--- src/rtl/immgen.sv ---
// -----------------------------------------------------------------------------
// immgen -- RV32I immediate generator for the decode stage.
//
// The opcode field selects the encoding format (I, load, JALR, S, B, U, J). The
// matching sign-extended 32-bit immediate is assembled and then registered, so
// the result appears one cycle after the instruction is presented. A valid
// flag tells the operand-select logic whether the registered instruction
// actually carries an immediate.
//
// Ports:
//   clk_i        in   1   system clock, rising-edge active
//   rst_i        in   1   synchronous reset, active-high, wins over the sample
//   instr_i      in  32   instruction word to decode
//   imm_o        out 32   registered immediate (zero when not applicable)
//   imm_valid_o  out  1   registered flag, 1 when imm_o belongs to an
//                         immediate-carrying opcode
// -----------------------------------------------------------------------------
module immgen (
   input  logic        clk_i,
   input  logic        rst_i,
   input  logic [31:0] instr_i,
   output logic [31:0] imm_o,
   output logic        imm_valid_o
);

   localparam logic [6:0] OP_IMM    = 7'b0010011;
   localparam logic [6:0] OP_LOAD   = 7'b0000011;
   localparam logic [6:0] OP_JALR   = 7'b1100111;
   localparam logic [6:0] OP_STORE  = 7'b0100011;
   localparam logic [6:0] OP_BRANCH = 7'b1100011;
   localparam logic [6:0] OP_LUI    = 7'b0110111;
   localparam logic [6:0] OP_AUIPC  = 7'b0010111;
   localparam logic [6:0] OP_JAL    = 7'b1101111;

   localparam logic [2:0] F3_SLL    = 3'b001;
   localparam logic [2:0] F3_SRX    = 3'b101;

   // I-format: 12-bit field in [31:20], sign-extended.
   function automatic logic [31:0] imm_i_f(input logic [31:0] ins);
      return {{20{ins[31]}}, ins[31:20]};
   endfunction

   // Shift-immediate: only the 5-bit shamt counts; funct7 (e.g. the SRAI bit)
   // must not leak into the immediate.
   function automatic logic [31:0] imm_shamt_f(input logic [31:0] ins);
      return {27'd0, ins[24:20]};
   endfunction

   // S-format: immediate split across [31:25] and [11:7].
   function automatic logic [31:0] imm_s_f(input logic [31:0] ins);
      return {{20{ins[31]}}, ins[31:25], ins[11:7]};
   endfunction

   // B-format: halfword offset, bit 0 forced to zero.
   function automatic logic [31:0] imm_b_f(input logic [31:0] ins);
      return {{19{ins[31]}}, ins[31], ins[7], ins[30:25], ins[11:8], 1'b0};
   endfunction

   // U-format: upper 20 bits, low 12 bits zero.
   function automatic logic [31:0] imm_u_f(input logic [31:0] ins);
      return {ins[31:12], 12'h000};
   endfunction

   // J-format: 21-bit halfword offset, bit 0 forced to zero.
   function automatic logic [31:0] imm_j_f(input logic [31:0] ins);
      return {{11{ins[31]}}, ins[31], ins[19:12], ins[20], ins[30:21], 1'b0};
   endfunction

   logic [31:0] imm_d;
   logic        valid_d;
   logic [31:0] imm_q;
   logic        valid_q;

   // Format decode and immediate assembly for the incoming instruction.
   always_comb begin
      imm_d   = 32'h0000_0000;
      valid_d = 1'b0;
      case (instr_i[6:0])
         OP_IMM: begin
            valid_d = 1'b1;
            if ((instr_i[14:12] == F3_SLL) || (instr_i[14:12] == F3_SRX)) begin
               imm_d = imm_shamt_f(instr_i);
            end else begin
               imm_d = imm_i_f(instr_i);
            end
         end
         OP_LOAD, OP_JALR: begin
            valid_d = 1'b1;
            imm_d   = imm_i_f(instr_i);
         end
         OP_STORE: begin
            valid_d = 1'b1;
            imm_d   = imm_s_f(instr_i);
         end
         OP_BRANCH: begin
            valid_d = 1'b1;
            imm_d   = imm_b_f(instr_i);
         end
         OP_LUI, OP_AUIPC: begin
            valid_d = 1'b1;
            imm_d   = imm_u_f(instr_i);
         end
         OP_JAL: begin
            valid_d = 1'b1;
            imm_d   = imm_j_f(instr_i);
         end
         // R-type, FENCE, SYSTEM and every unassigned opcode: no immediate.
         default: begin
            imm_d   = 32'h0000_0000;
            valid_d = 1'b0;
         end
      endcase
   end

   // Output register; reset takes priority over the sample.
   always_ff @(posedge clk_i) begin
      if (rst_i) begin
         imm_q   <= 32'h0000_0000;
         valid_q <= 1'b0;
      end else begin
         imm_q   <= imm_d;
         valid_q <= valid_d;
      end
   end

   assign imm_o       = imm_q;
   assign imm_valid_o = valid_q;

endmodule

--- config.mk ---
export PLATFORM = ihp-sg13g2
export DESIGN_NAME = immgen
export DESIGN_NICKNAME = d
export VERILOG_FILES = /design/src/rtl/immgen.sv
export SDC_FILE = /design/constraint.sdc
export NUM_CORES = 1
export LEC_CHECK = 0
export BUFFER_PORTS_ARGS = -buffer_cell sg13g2_buf_4
export CORE_MARGIN = 24
export CORE_UTILIZATION = 47
export DETAILED_ROUTE_END_ITERATION = 12
export HOLD_SLACK_MARGIN = 0.1
export PLACE_DENSITY = 0.89
export SLEW_MARGIN = 15
export SYNTH_ARGS = -nofsm -noshare
export SYNTH_HDL_FRONTEND = slang
export SYNTH_SLANG_ARGS = --single-unit
--- constraint.sdc ---
create_clock -name clk_i -period 1.2 [get_ports clk_i]
set_input_delay 0.18 -clock clk_i [delete_from_list [all_inputs] [get_ports clk_i]]
set_output_delay 0.18 -clock clk_i [all_outputs]
set_load 0.01 [all_outputs]
==> results of run 1 <==
==> cell families (layout without fill, tap and decap cells) <==
kind of cell	count (synthesis)	after routing	share of synthesized area, %
other cells	1	33	0.289
simple gates	52	52	17.9
xor+xnor	1	1	0.579
compound gates	35	35	13.4
flops	33	33	64.4
buf+inv	11	109	3.40
==> worst max-delay path, delay by kind of cell <==
family / cells / cell delay, ns
buffers and inverters: 3 / 0.43
AO/OA/AOI/OAI: 1 / 0.11
AND/OR/NAND/NOR: 3 / 0.47
==> metrics by stage <==
| step | worst slack (ns) | instance area, um^2 |
|---|---|---|
| after floorplan | 0.101 | 2740 |
| after global placement | -0.0113 | 3780 |
| after detailed placement | -0.0782 | 3780 |
| after CTS | 0.104 | 3950 |
| after global routing | -0.00639 | 4040 |
| final | 0.0891 | 4040 |
==> what timing repair did <==
action	CTS	global route
hold endpoints to repair	0	5
gates resized for setup	0	0
hold buffers	0	5
==> cell usage in the layout (no fill, tap or decap) <==
cell type	count
a21o_1	2
a21oi_1	23
nor2_1	6
nand2b_1	3
or2_1	1
nand2_1	22
dfrbpq_1	33
tiehi	33
a22oi_1	7
or3_1	1
inv_1	13
buf_8	1
buf_1	12
nand3_1	2
o21ai_1	3
dlygate4sd3_1	5
nor2b_1	2
nand3b_1	2
nor3_1	2
buf_4	75
and2_1	8
buf_2	3
nand4_1	2
xnor2_1	1
nor4_2	1
==> synthesized netlist by cell type, drive strengths merged <==
cell / count
nor2: 6
nand2: 22
or2: 1
nand3: 2
a22oi: 7
tiehi: 1
a21o: 2
nand2b: 3
nand3b: 2
o21ai: 3
or3: 1
nor4: 1
nor2b: 2
a21oi: 23
nor3: 2
xnor2: 1
inv: 6
nand4: 2
buf: 5
and2: 8
dfrbpq: 33
==> report_power, final <==
group          internal [mW]  total (mW)  switching [mW]
clock                  0.292       0.573           0.281
sequential              1.49        1.49         0.00110
combinational         0.0799       0.141          0.0614
==> flip-flops by register name, indices dropped and copies added, names as in the netlist <==
signal       count
imm_o           32
imm_valid_o      1
==> path summary, 6_finish.rpt <==
check,to,from,depth (start not counted),slack (ns)
min,imm_o[31],instr_i[31],3,0.11
max,imm_o[20],instr_i[3],7,0.09
==> final cells by class <==
type	instances	share of cell area, %
Clock buffer	9	3.24
Sequential cell	33	40.1
Multi-Input combinational cell	88	19.8
Timing Repair Buffer	87	29.2
Clock inverter	7	0.944
Inverter	6	0.809
Tie cell	33	5.94
==> per-layer routing <==
metal / GRT usage [%] / part of all wire, % / vias up
Metal1: - / - / 703
Metal2: 19.1 / 56 / 625
Metal3: 9.39 / 40 / 42
Metal4: 0 / 3.5 / 0
Metal5: 0 / 0 / -
==> results.py, run 1 <==
metrics = {
    "run_status": {
        "outcome": "finished clean",
    },
    "clock_network": {
        "clockBufferDepth": 2,
        "cts_tree": "done",
        "cts_sinks": 33,
        "ctsHtreeMaxLevel": 3,
        "numCtsBuffers": 9,
        "cts-root-buf": "buf_4",
        "postCtsSetupBuffers": 0,
        "clk_pin_slew_ns": 0.04,
    },
    "synth": {
        "yosysSeqAreaShare_pct": 64.4,
        "synthCells": 133,
        "synth_top_area_share_pct": 64.4,
        "synth.distinct_cells": 23,
        "synth_seq_cells": 33,
        "syn_area_um2": 2510,
        "syn_avg_cell_area_um2": 18.9,
        "synth_top_cells_by_area": "dfrbpq_1, a21oi_1, nand2_1",
        "synth_top_cell_by_area": "dfrbpq_1",
        "ys_warn_count": 1,
    },
    "sta": {
        "post-route-period-util_pct": 92.6,
        "holdWs_ns": 0.111,
        "hold_viol_final": 0,
        "setup_viol": 0,
        "slew-limit-headroom_pct": 89.9,
        "fin_setup_tns_ns": 0,
        "drv_fanout": 0,
        "post-route-min-period_ns": 1.11,
        "maxClockFrequency_mhz": 900,
        "tightest_slew_ns": 0.253,
        "drv_slew": 0,
    },
    "place": {
        "place.gp.congestion": 0.547,
        "dp_hpwl_um": 5330,
        "placed_cells": 242,
        "portBuffers": 66,
    },
    "cells_and_area": {
        "diodes": 0,
        "nFillCells": 183,
        "seqCellArea_um2": 1620,
        "multiInputGateArea_um2": 800,
        "area_delta_synth_final_pct": 60.8,
        "fin_nets": 292,
        "finalCoreUtilization_pct": 81.3,
        "instances_no_fill": 263,
        "drive_above_1_share_pct": 30.4,
    },
    "critical_path": {
        "crit_top_cell": "buf_1",
        "cp_max_fo": 8,
        "cp_cell_sequence": "buf_4, nand3b_1, nor3_1, buf_1, buf_1, nand2_1, a21oi_1",
        "slowest_delay_ns": 0.21,
        "endpoint_kind": "flip-flop",
        "arrival_ns": 1.20,
        "critPathRequiredTime_ns": 1.29,
        "crit_slowest_cell": "nor3_1",
        "worstSetupPathType": "input port to flip-flop",
        "startpoint_type": "input port",
    },
    "global_routing": {
        "grt_usage_pct": 6.83,
        "overflow": 0,
        "grt_first_pass_wirelength_um": 10300,
        "grt_max_degree": 9,
        "antenna_found_initial": 0,
        "first_global_vias": 1361,
    },
    "routing": {
        "metal3WireLength_um": 2910,
        "drc": 0,
        "drt-wirelength-per-cell_um": 27.6,
        "drt_wl_total_um": 7250,
        "viasPerCell": 5.21,
        "wl_metal2_um": 4090,
        "vias": 1370,
        "dr.pass1.iters": 4,
        "detail-route-antenna-nets": 0,
        "drtIter0Drc": 121,
        "dr_wl_metal4_um": 257,
    },
    "die": {
        "die-area_um2": 14700,
        "initial_core_util_pct": 50.5,
        "fp.dieW_um": 121,
        "core_um2": 4960,
        "boundaryPins": 67,
        "tap_cells": 0,
        "fp-row-count": 18,
        "die_h_um": 121,
    },
    "power_and_ir_drop": {
        "power_density_nw_per_um2": 547,
        "ir_worst_vdd_uv": 6000,
        "power.total_mw": 2.21,
        "p_leak_nw": 93.1,
    },
    "worst_hold_path": {
        "hold_class": "input port to flip-flop",
    },
    "job": {
        "max_cap_viol_count": 0,
    },
}
Power figures use the tool's default switching activity.
==> run 2: changes to the inputs <==
--- a/config.mk
+++ b/config.mk
@@ -11,6 +11,6 @@
 export DETAILED_ROUTE_END_ITERATION = 12
 export HOLD_SLACK_MARGIN = 0.1
-export PLACE_DENSITY = 0.89
-export SLEW_MARGIN = 15
+export PLACE_DENSITY = 0.86
+export SLEW_MARGIN = 20
 export SYNTH_ARGS = -nofsm -noshare
 export SYNTH_HDL_FRONTEND = slang
==> constraint.sdc (replaced) <==
create_clock -name clk_i -period 1.2 [get_ports clk_i]
set_input_delay 0.12 -clock clk_i [delete_from_list [all_inputs] [get_ports clk_i]]
set_output_delay 0.12 -clock clk_i [all_outputs]
set_load 0.01 [all_outputs]
==> run 2 against run 1 <==
  * Die area is the same
  * Sequential share of layout area shrank 3.3 points
  * Sequential power is essentially flat
  * Final cell count grew 9.5%
  * Clock power grew 5.6%
  * Combinational power grew 35%
  * Clock-buffer cell count is the same
  * Critical path type unchanged
  * Sequential cell count is the same
  * Largest cell class unchanged
  * Total power grew 3.6%
  * Worst hold slack gained 0.0052 ns
  * The run now ends with negative setup slack unresolved
  * Maximum frequency shrank 11%
  * Critical path depth grew 1
==> results.py, run 2 (synthesized netlist as in run 1, its figures left out) <==
metrics = {
    "cells_and_area": {
        "largest_reg_flops": 32,
        "multiInputGateArea_um2": 818,
        "drive_above_1_share_pct": 30.6,
        "final_cell_mix": "buf_4, dfrbpq_1, tiehi, dlygate4sd3_1, nand2_1",
        "seqCellArea_um2": 1620,
        "fin_nets": 317,
        "layout_commonest_cell": "buf_4",
        "area_delta_synth_final_pct": 75.2,
        "diodes": 0,
        "nFillCells": 121,
        "final_area_um2": 4400,
    },
    "place": {
        "portBuffers": 66,
        "dpl_cell_area_um2": 3750,
        "dp_hpwl_um": 5320,
        "place.gp.congestion": 0.535,
        "dpl_worst_slack_ns": -0.0200,
    },
    "die": {
        "fp.dieW_um": 121,
        "initial_core_util_pct": 50.5,
        "fp-row-count": 18,
        "tap_cells": 0,
        "boundaryPins": 67,
        "core_um2": 4960,
        "die-area_um2": 14700,
        "die_h_um": 121,
    },
    "critical_path": {
        "crit_top_cell": "buf_4",
        "endpoint_kind": "flip-flop",
        "crit_slowest_cell": "dlygate4sd3_1",
        "slowest_delay_ns": 0.37,
        "startpoint_type": "input port",
        "cp.depth": 8,
        "cp_max_fo": 7,
        "arrival_ns": 1.34,
        "cp_cell_sequence": "dlygate4sd3_1, buf_4, nand3b_1, inv_1, a21o_1, a21o_2, buf_4, a21oi_1",
        "critical_path_buf_inv_count": 4,
        "worstSetupPathType": "input port to flip-flop",
        "critPathRequiredTime_ns": 1.29,
        "critPathTopFamily": "buffers and inverters",
    },
    "sta": {
        "slew-limit-headroom_pct": 87.1,
        "post-route-period-util_pct": 104,
        "rsz0062_at_grt": "yes",
        "drv_slew": 0,
        "finalWorstSetupSlack_ns": -0.0456,
        "hold_viol_final": 0,
        "post-route-min-period_ns": 1.25,
        "maxClockFrequency_mhz": 803,
        "holdWs_ns": 0.116,
        "setup_viol": 12,
        "drv_fanout": 0,
        "tightest_slew_ns": 0.323,
        "fin_setup_tns_ns": -0.263,
    },
    "routing": {
        "vias": 1682,
        "drt_wl_total_um": 9260,
        "metal3WireLength_um": 3450,
        "viasPerCell": 5.84,
        "drt-wirelength-per-cell_um": 32.2,
        "drtIter0Drc": 250,
        "detail-route-antenna-nets": 0,
        "wl_metal2_um": 4740,
        "dr_wl_metal4_um": 1070,
        "drc": 0,
        "dr.pass1.iters": 4,
    },
    "global_routing": {
        "grt_first_pass_wirelength_um": 12000,
        "grt_usage_pct": 7.79,
        "first_global_vias": 1557,
        "overflow": 0,
        "antenna_found_initial": 0,
        "grt_max_degree": 9,
    },
    "clock_network": {
        "numCtsBuffers": 9,
        "clockBufferDepth": 2,
        "clk_pin_slew_ns": 0.04,
        "cts_sinks": 33,
        "cts-root-buf": "buf_4",
        "ctsHtreeMaxLevel": 3,
        "cts_tree": "done",
    },
    "run_status": {
        "outcome": "finished, violations left",
        "violations": "negative setup slack",
    },
    "power_and_ir_drop": {
        "p_leak_nw": 86.6,
        "power_density_nw_per_um2": 520,
        "ir_worst_vdd_uv": 10000,
    },
    "worst_hold_path": {
        "worstHoldPathCells": 3,
        "hold_class": "input port to flip-flop",
    },
    "job": {
        "max_cap_viol_count": 0,
    },
}
-- run 2: changes by cell type in the layout (fill, tap and decap cells not counted), moves of 2 or more --
cell | previous run | this run
a21oi_2 | 0 | 2
dlygate4sd3_1 | 5 | 23
buf_1 | 12 | 15
buf_2 | 3 | 7
a21oi_1 | 23 | 21
-- run 2: worst paths after layout --
kind               startpoint        end  slack, ns
setup / recovery  instr_i[13]  imm_o[25]      -0.05
hold / removal    instr_i[22]  imm_o[22]       0.12
-- run 2: cell type report --
| cell class | count | area share [%] |
|---|---|---|
| sequential | 33 | 36.8 |
| timing repair buffer | 112 | 34.6 |
| multi-input combinational | 88 | 18.6 |
| tie | 33 | 5.45 |
| clock buffer | 9 | 2.97 |
| clock inverter | 7 | 0.867 |
| inverter | 6 | 0.743 |
-- run 2: through the flow --
stage	utilization (%)	power, mW	cells
after floorplan	-	1.55	165
after global placement	75.5	1.63	238
after detailed placement	75.5	1.63	238
after CTS	86.1	2.23	276
after global routing	88.6	2.35	288
final	88.6	2.29	288
-- run 2: report_power, final --
group | switching, mW | internal [mW]
clock network | 0.312 | 0.293
logic | 0.0790 | 0.112
registers | 0.00103 | 1.49
total | 0.392 | 1.89
-- run 2: repair_timing --
action	CTS	global route
hold buffers	22	1
endpoints found under the hold margin	29	1
setup buffers	0	11
endpoints found under the setup margin	0	22
resized for setup	0	7
-- run 2: tightest hold or removal path: stages --
cell     delay (ns)
buf_4          0.07
nand2_1        0.05
a21oi_1        0.06
-- run 2: per-layer routing --
metal	global-route usage [%]	vias up	share of wire, %
Metal5	0	-	0
Metal3	10.0	129	37
Metal4	0.390	0	12
Metal1	-	750	-
Metal2	22.3	803	51
==> run 3: changes to the inputs <==
ABC_AREA = 1   (was unset)
CORE_UTILIZATION = 48   (was 47)
==> run 3 against run 2 <==
  * The run now ends clean
  * Sequential power about the same
  * Via count is 19% lower
  * Maximum frequency grew 15%
  * Sequential share of layout area shrank 0.14 points
  * Critical endpoint is now imm_o[1]
  * Area after synthesis increased by 5.0%
  * First-iteration DRC count shrank 70%
  * Worst setup slack better by 0.17 ns
  * Largest power group unchanged
  * Sequential cell count stayed put
  * Global-route usage is 1.2 points lower
==> results.py, run 3 <==
metrics = {
    "run_status": {
        "outcome": "finished clean",
    },
    "sta": {
        "tightest_slew_ns": 0.245,
        "post-route-period-util_pct": 90.0,
        "drv_fanout": 0,
        "drv_slew": 0,
        "slew-limit-headroom_pct": 90.2,
        "fin_setup_tns_ns": 0,
        "holdWs_ns": 0.0845,
        "hold_viol_final": 0,
        "finalWorstSetupSlack_ns": 0.120,
        "rsz0062_at_grt": "no",
        "setup_viol": 0,
        "maxClockFrequency_mhz": 926,
        "post-route-min-period_ns": 1.08,
    },
    "clock_network": {
        "clockBufferDepth": 2,
        "ctsHtreeMaxLevel": 3,
        "cts-root-buf": "buf_4",
        "clk_pin_slew_ns": 0.04,
        "cts_sinks": 33,
        "cts_tree": "done",
        "numCtsBuffers": 9,
    },
    "synth": {
        "synth.distinct_cells": 20,
        "ys_warn_count": 1,
        "yosysSeqAreaShare_pct": 61.4,
        "syn_area_um2": 2630,
        "synth.most_common_cell": "dfrbpq_1",
        "synth_seq_cells": 33,
        "syn_avg_cell_area_um2": 17.4,
        "synth_top_cell_by_area": "dfrbpq_1",
        "ys.flop_type": "dfrbpq_1",
        "synth_top_area_share_pct": 61.4,
        "ys_top_cells_by_count": "dfrbpq_1, nand2_1, a21oi_1",
        "synth_top_cells_by_area": "dfrbpq_1, nand2_1, a21oi_1",
        "synthCells": 151,
    },
    "cells_and_area": {
        "final_cell_mix": "buf_4, dfrbpq_1, tiehi, nand2_1, dlygate4sd3_1",
        "nFillCells": 180,
        "area_delta_synth_final_pct": 67.5,
        "fin_nets": 324,
        "drive_above_1_share_pct": 32.5,
        "diodes": 0,
        "instances_no_fill": 295,
        "layout_commonest_cell": "buf_4",
        "finalCoreUtilization_pct": 87.7,
        "largest_reg_flops": 32,
    },
    "critical_path": {
        "slowest_delay_ns": 0.39,
        "endpoint_kind": "flip-flop",
        "arrival_ns": 1.18,
        "startpoint_type": "input port",
        "cp_cell_sequence": "buf_4, inv_2, nand2_2, nor2_2, inv_2, nor2_1, inv_1, nand3_1, a22oi_1, dlygate4sd3_1, nor2_1",
        "critPathTopFamily": "buffers and inverters",
        "worstSetupPathType": "input port to flip-flop",
        "critPathRequiredTime_ns": 1.30,
        "cp_max_fo": 4,
        "critical_path_buf_inv_count": 5,
        "crit_slowest_cell": "dlygate4sd3_1",
    },
    "global_routing": {
        "first_global_vias": 1444,
        "overflow": 0,
        "grt_first_pass_wirelength_um": 10200,
        "antenna_found_initial": 0,
        "grt_usage_pct": 6.61,
        "grt_max_degree": 9,
    },
    "die": {
        "fp-row-count": 18,
        "die-area_um2": 14900,
        "boundaryPins": 67,
        "tap_cells": 0,
        "die_h_um": 122,
        "initial_core_util_pct": 52.4,
        "core_um2": 5030,
        "fp.dieW_um": 122,
    },
    "place": {
        "placed_cells": 252,
        "dp_hpwl_um": 4880,
        "portBuffers": 66,
        "place.gp.congestion": 0.533,
        "dpl_worst_slack_ns": 0.0732,
    },
    "routing": {
        "drt_wl_total_um": 6790,
        "detail-route-antenna-nets": 0,
        "drt-wirelength-per-cell_um": 23.0,
        "drc": 0,
        "vias": 1368,
        "viasPerCell": 4.64,
        "drtIter0Drc": 75,
        "dr.pass1.iters": 4,
    },
    "power_and_ir_drop": {
        "ir_worst_vdd_uv": 5470,
        "p_leak_nw": 77.1,
        "power_density_nw_per_um2": 503,
    },
    "worst_hold_path": {
        "hold_class": "input port to flip-flop",
    },
    "job": {
        "max_cap_viol_count": 0,
    },
}
[run 3: cell count changes in the layout (fill, tap and decap cells not counted), moves of 3 or more]
| cell | delta |
|---|---|
| nor2_1 | +7 |
| buf_1 | -5 |
| nand2_2 | +8 |
| nor2_2 | +3 |
| inv_1 | +9 |
| o21ai_1 | -3 |
| inv_2 | +3 |
| nand2_1 | +6 |
| and2_1 | -7 |
| buf_2 | -6 |
| nor3_2 | +5 |
[run 3: logic make-up (layout without fill, tap and decap cells)]
kind of cell | count (synthesis) | in the layout | share of synthesized area, %
compound gates | 25 | 25 | 8.95
flops | 33 | 33 | 61.4
other cells | 1 | 33 | 0.276
simple gates | 68 | 68 | 22.9
buf+inv | 24 | 136 | 6.54
[run 3: per-stage QoR]
| step | total power, mW | cell area [um^2] |
|---|---|---|
| after floorplan | 1.55 | 2870 |
| after global placement | 1.62 | 3830 |
| after detailed placement | 1.62 | 3830 |
| after CTS | 2.22 | 4410 |
| after global routing | 2.29 | 4410 |
| final | 2.22 | 4410 |
[run 3: routing by layer]
layer | vias up | track usage [%] | routed length (um)
Metal1 | 760 | - | -
Metal2 | 600 | 18.5 | 3920
Metal3 | 8 | 9.12 | 2830
Metal4 | 0 | 0 | 37
Metal5 | - | 0 | 0
[run 3: tightest hold or removal path, stage by stage]
cell     delay (ns)
buf_4          0.06
nand3_1        0.04
a21oi_1        0.05
[run 3: report_power, final]
group          switching (mW)  internal (mW)
Sequential           0.000365           1.49
Clock                   0.269          0.292
Combinational          0.0665          0.104
[run 3: layout make-up]
| type | instances | area (um^2) | share of cell area, % |
|---|---|---|---|
| clock buffers | 9 | 131 | 2.96 |
| clock inverters | 7 | 38.1 | 0.863 |
| inverters | 18 | 103 | 2.34 |
| multi-input cells | 93 | 838 | 19.0 |
| flip-flops and latches | 33 | 1620 | 36.6 |
| tie cells | 33 | 240 | 5.43 |
| repair buffers | 102 | 1450 | 32.8 |
[run 3: final timing paths]
| kind | startpoint | endpoint | slack (ns) | depth (start not counted) |
|---|---|---|---|---|
| hold / removal | instr_i[7] | imm_o[0] | 0.08 | 3 |
| setup / recovery | instr_i[4] | imm_o[1] | 0.12 | 11 |
[run 3: timing repair]
action | 4_1_cts | 5_1_grt
resized for setup | 0 | 1
endpoints found under the hold margin | 30 | 0
hold buffers | 25 | 0
endpoints found under the setup margin | 0 | 1
setup buffers | 0 | 3
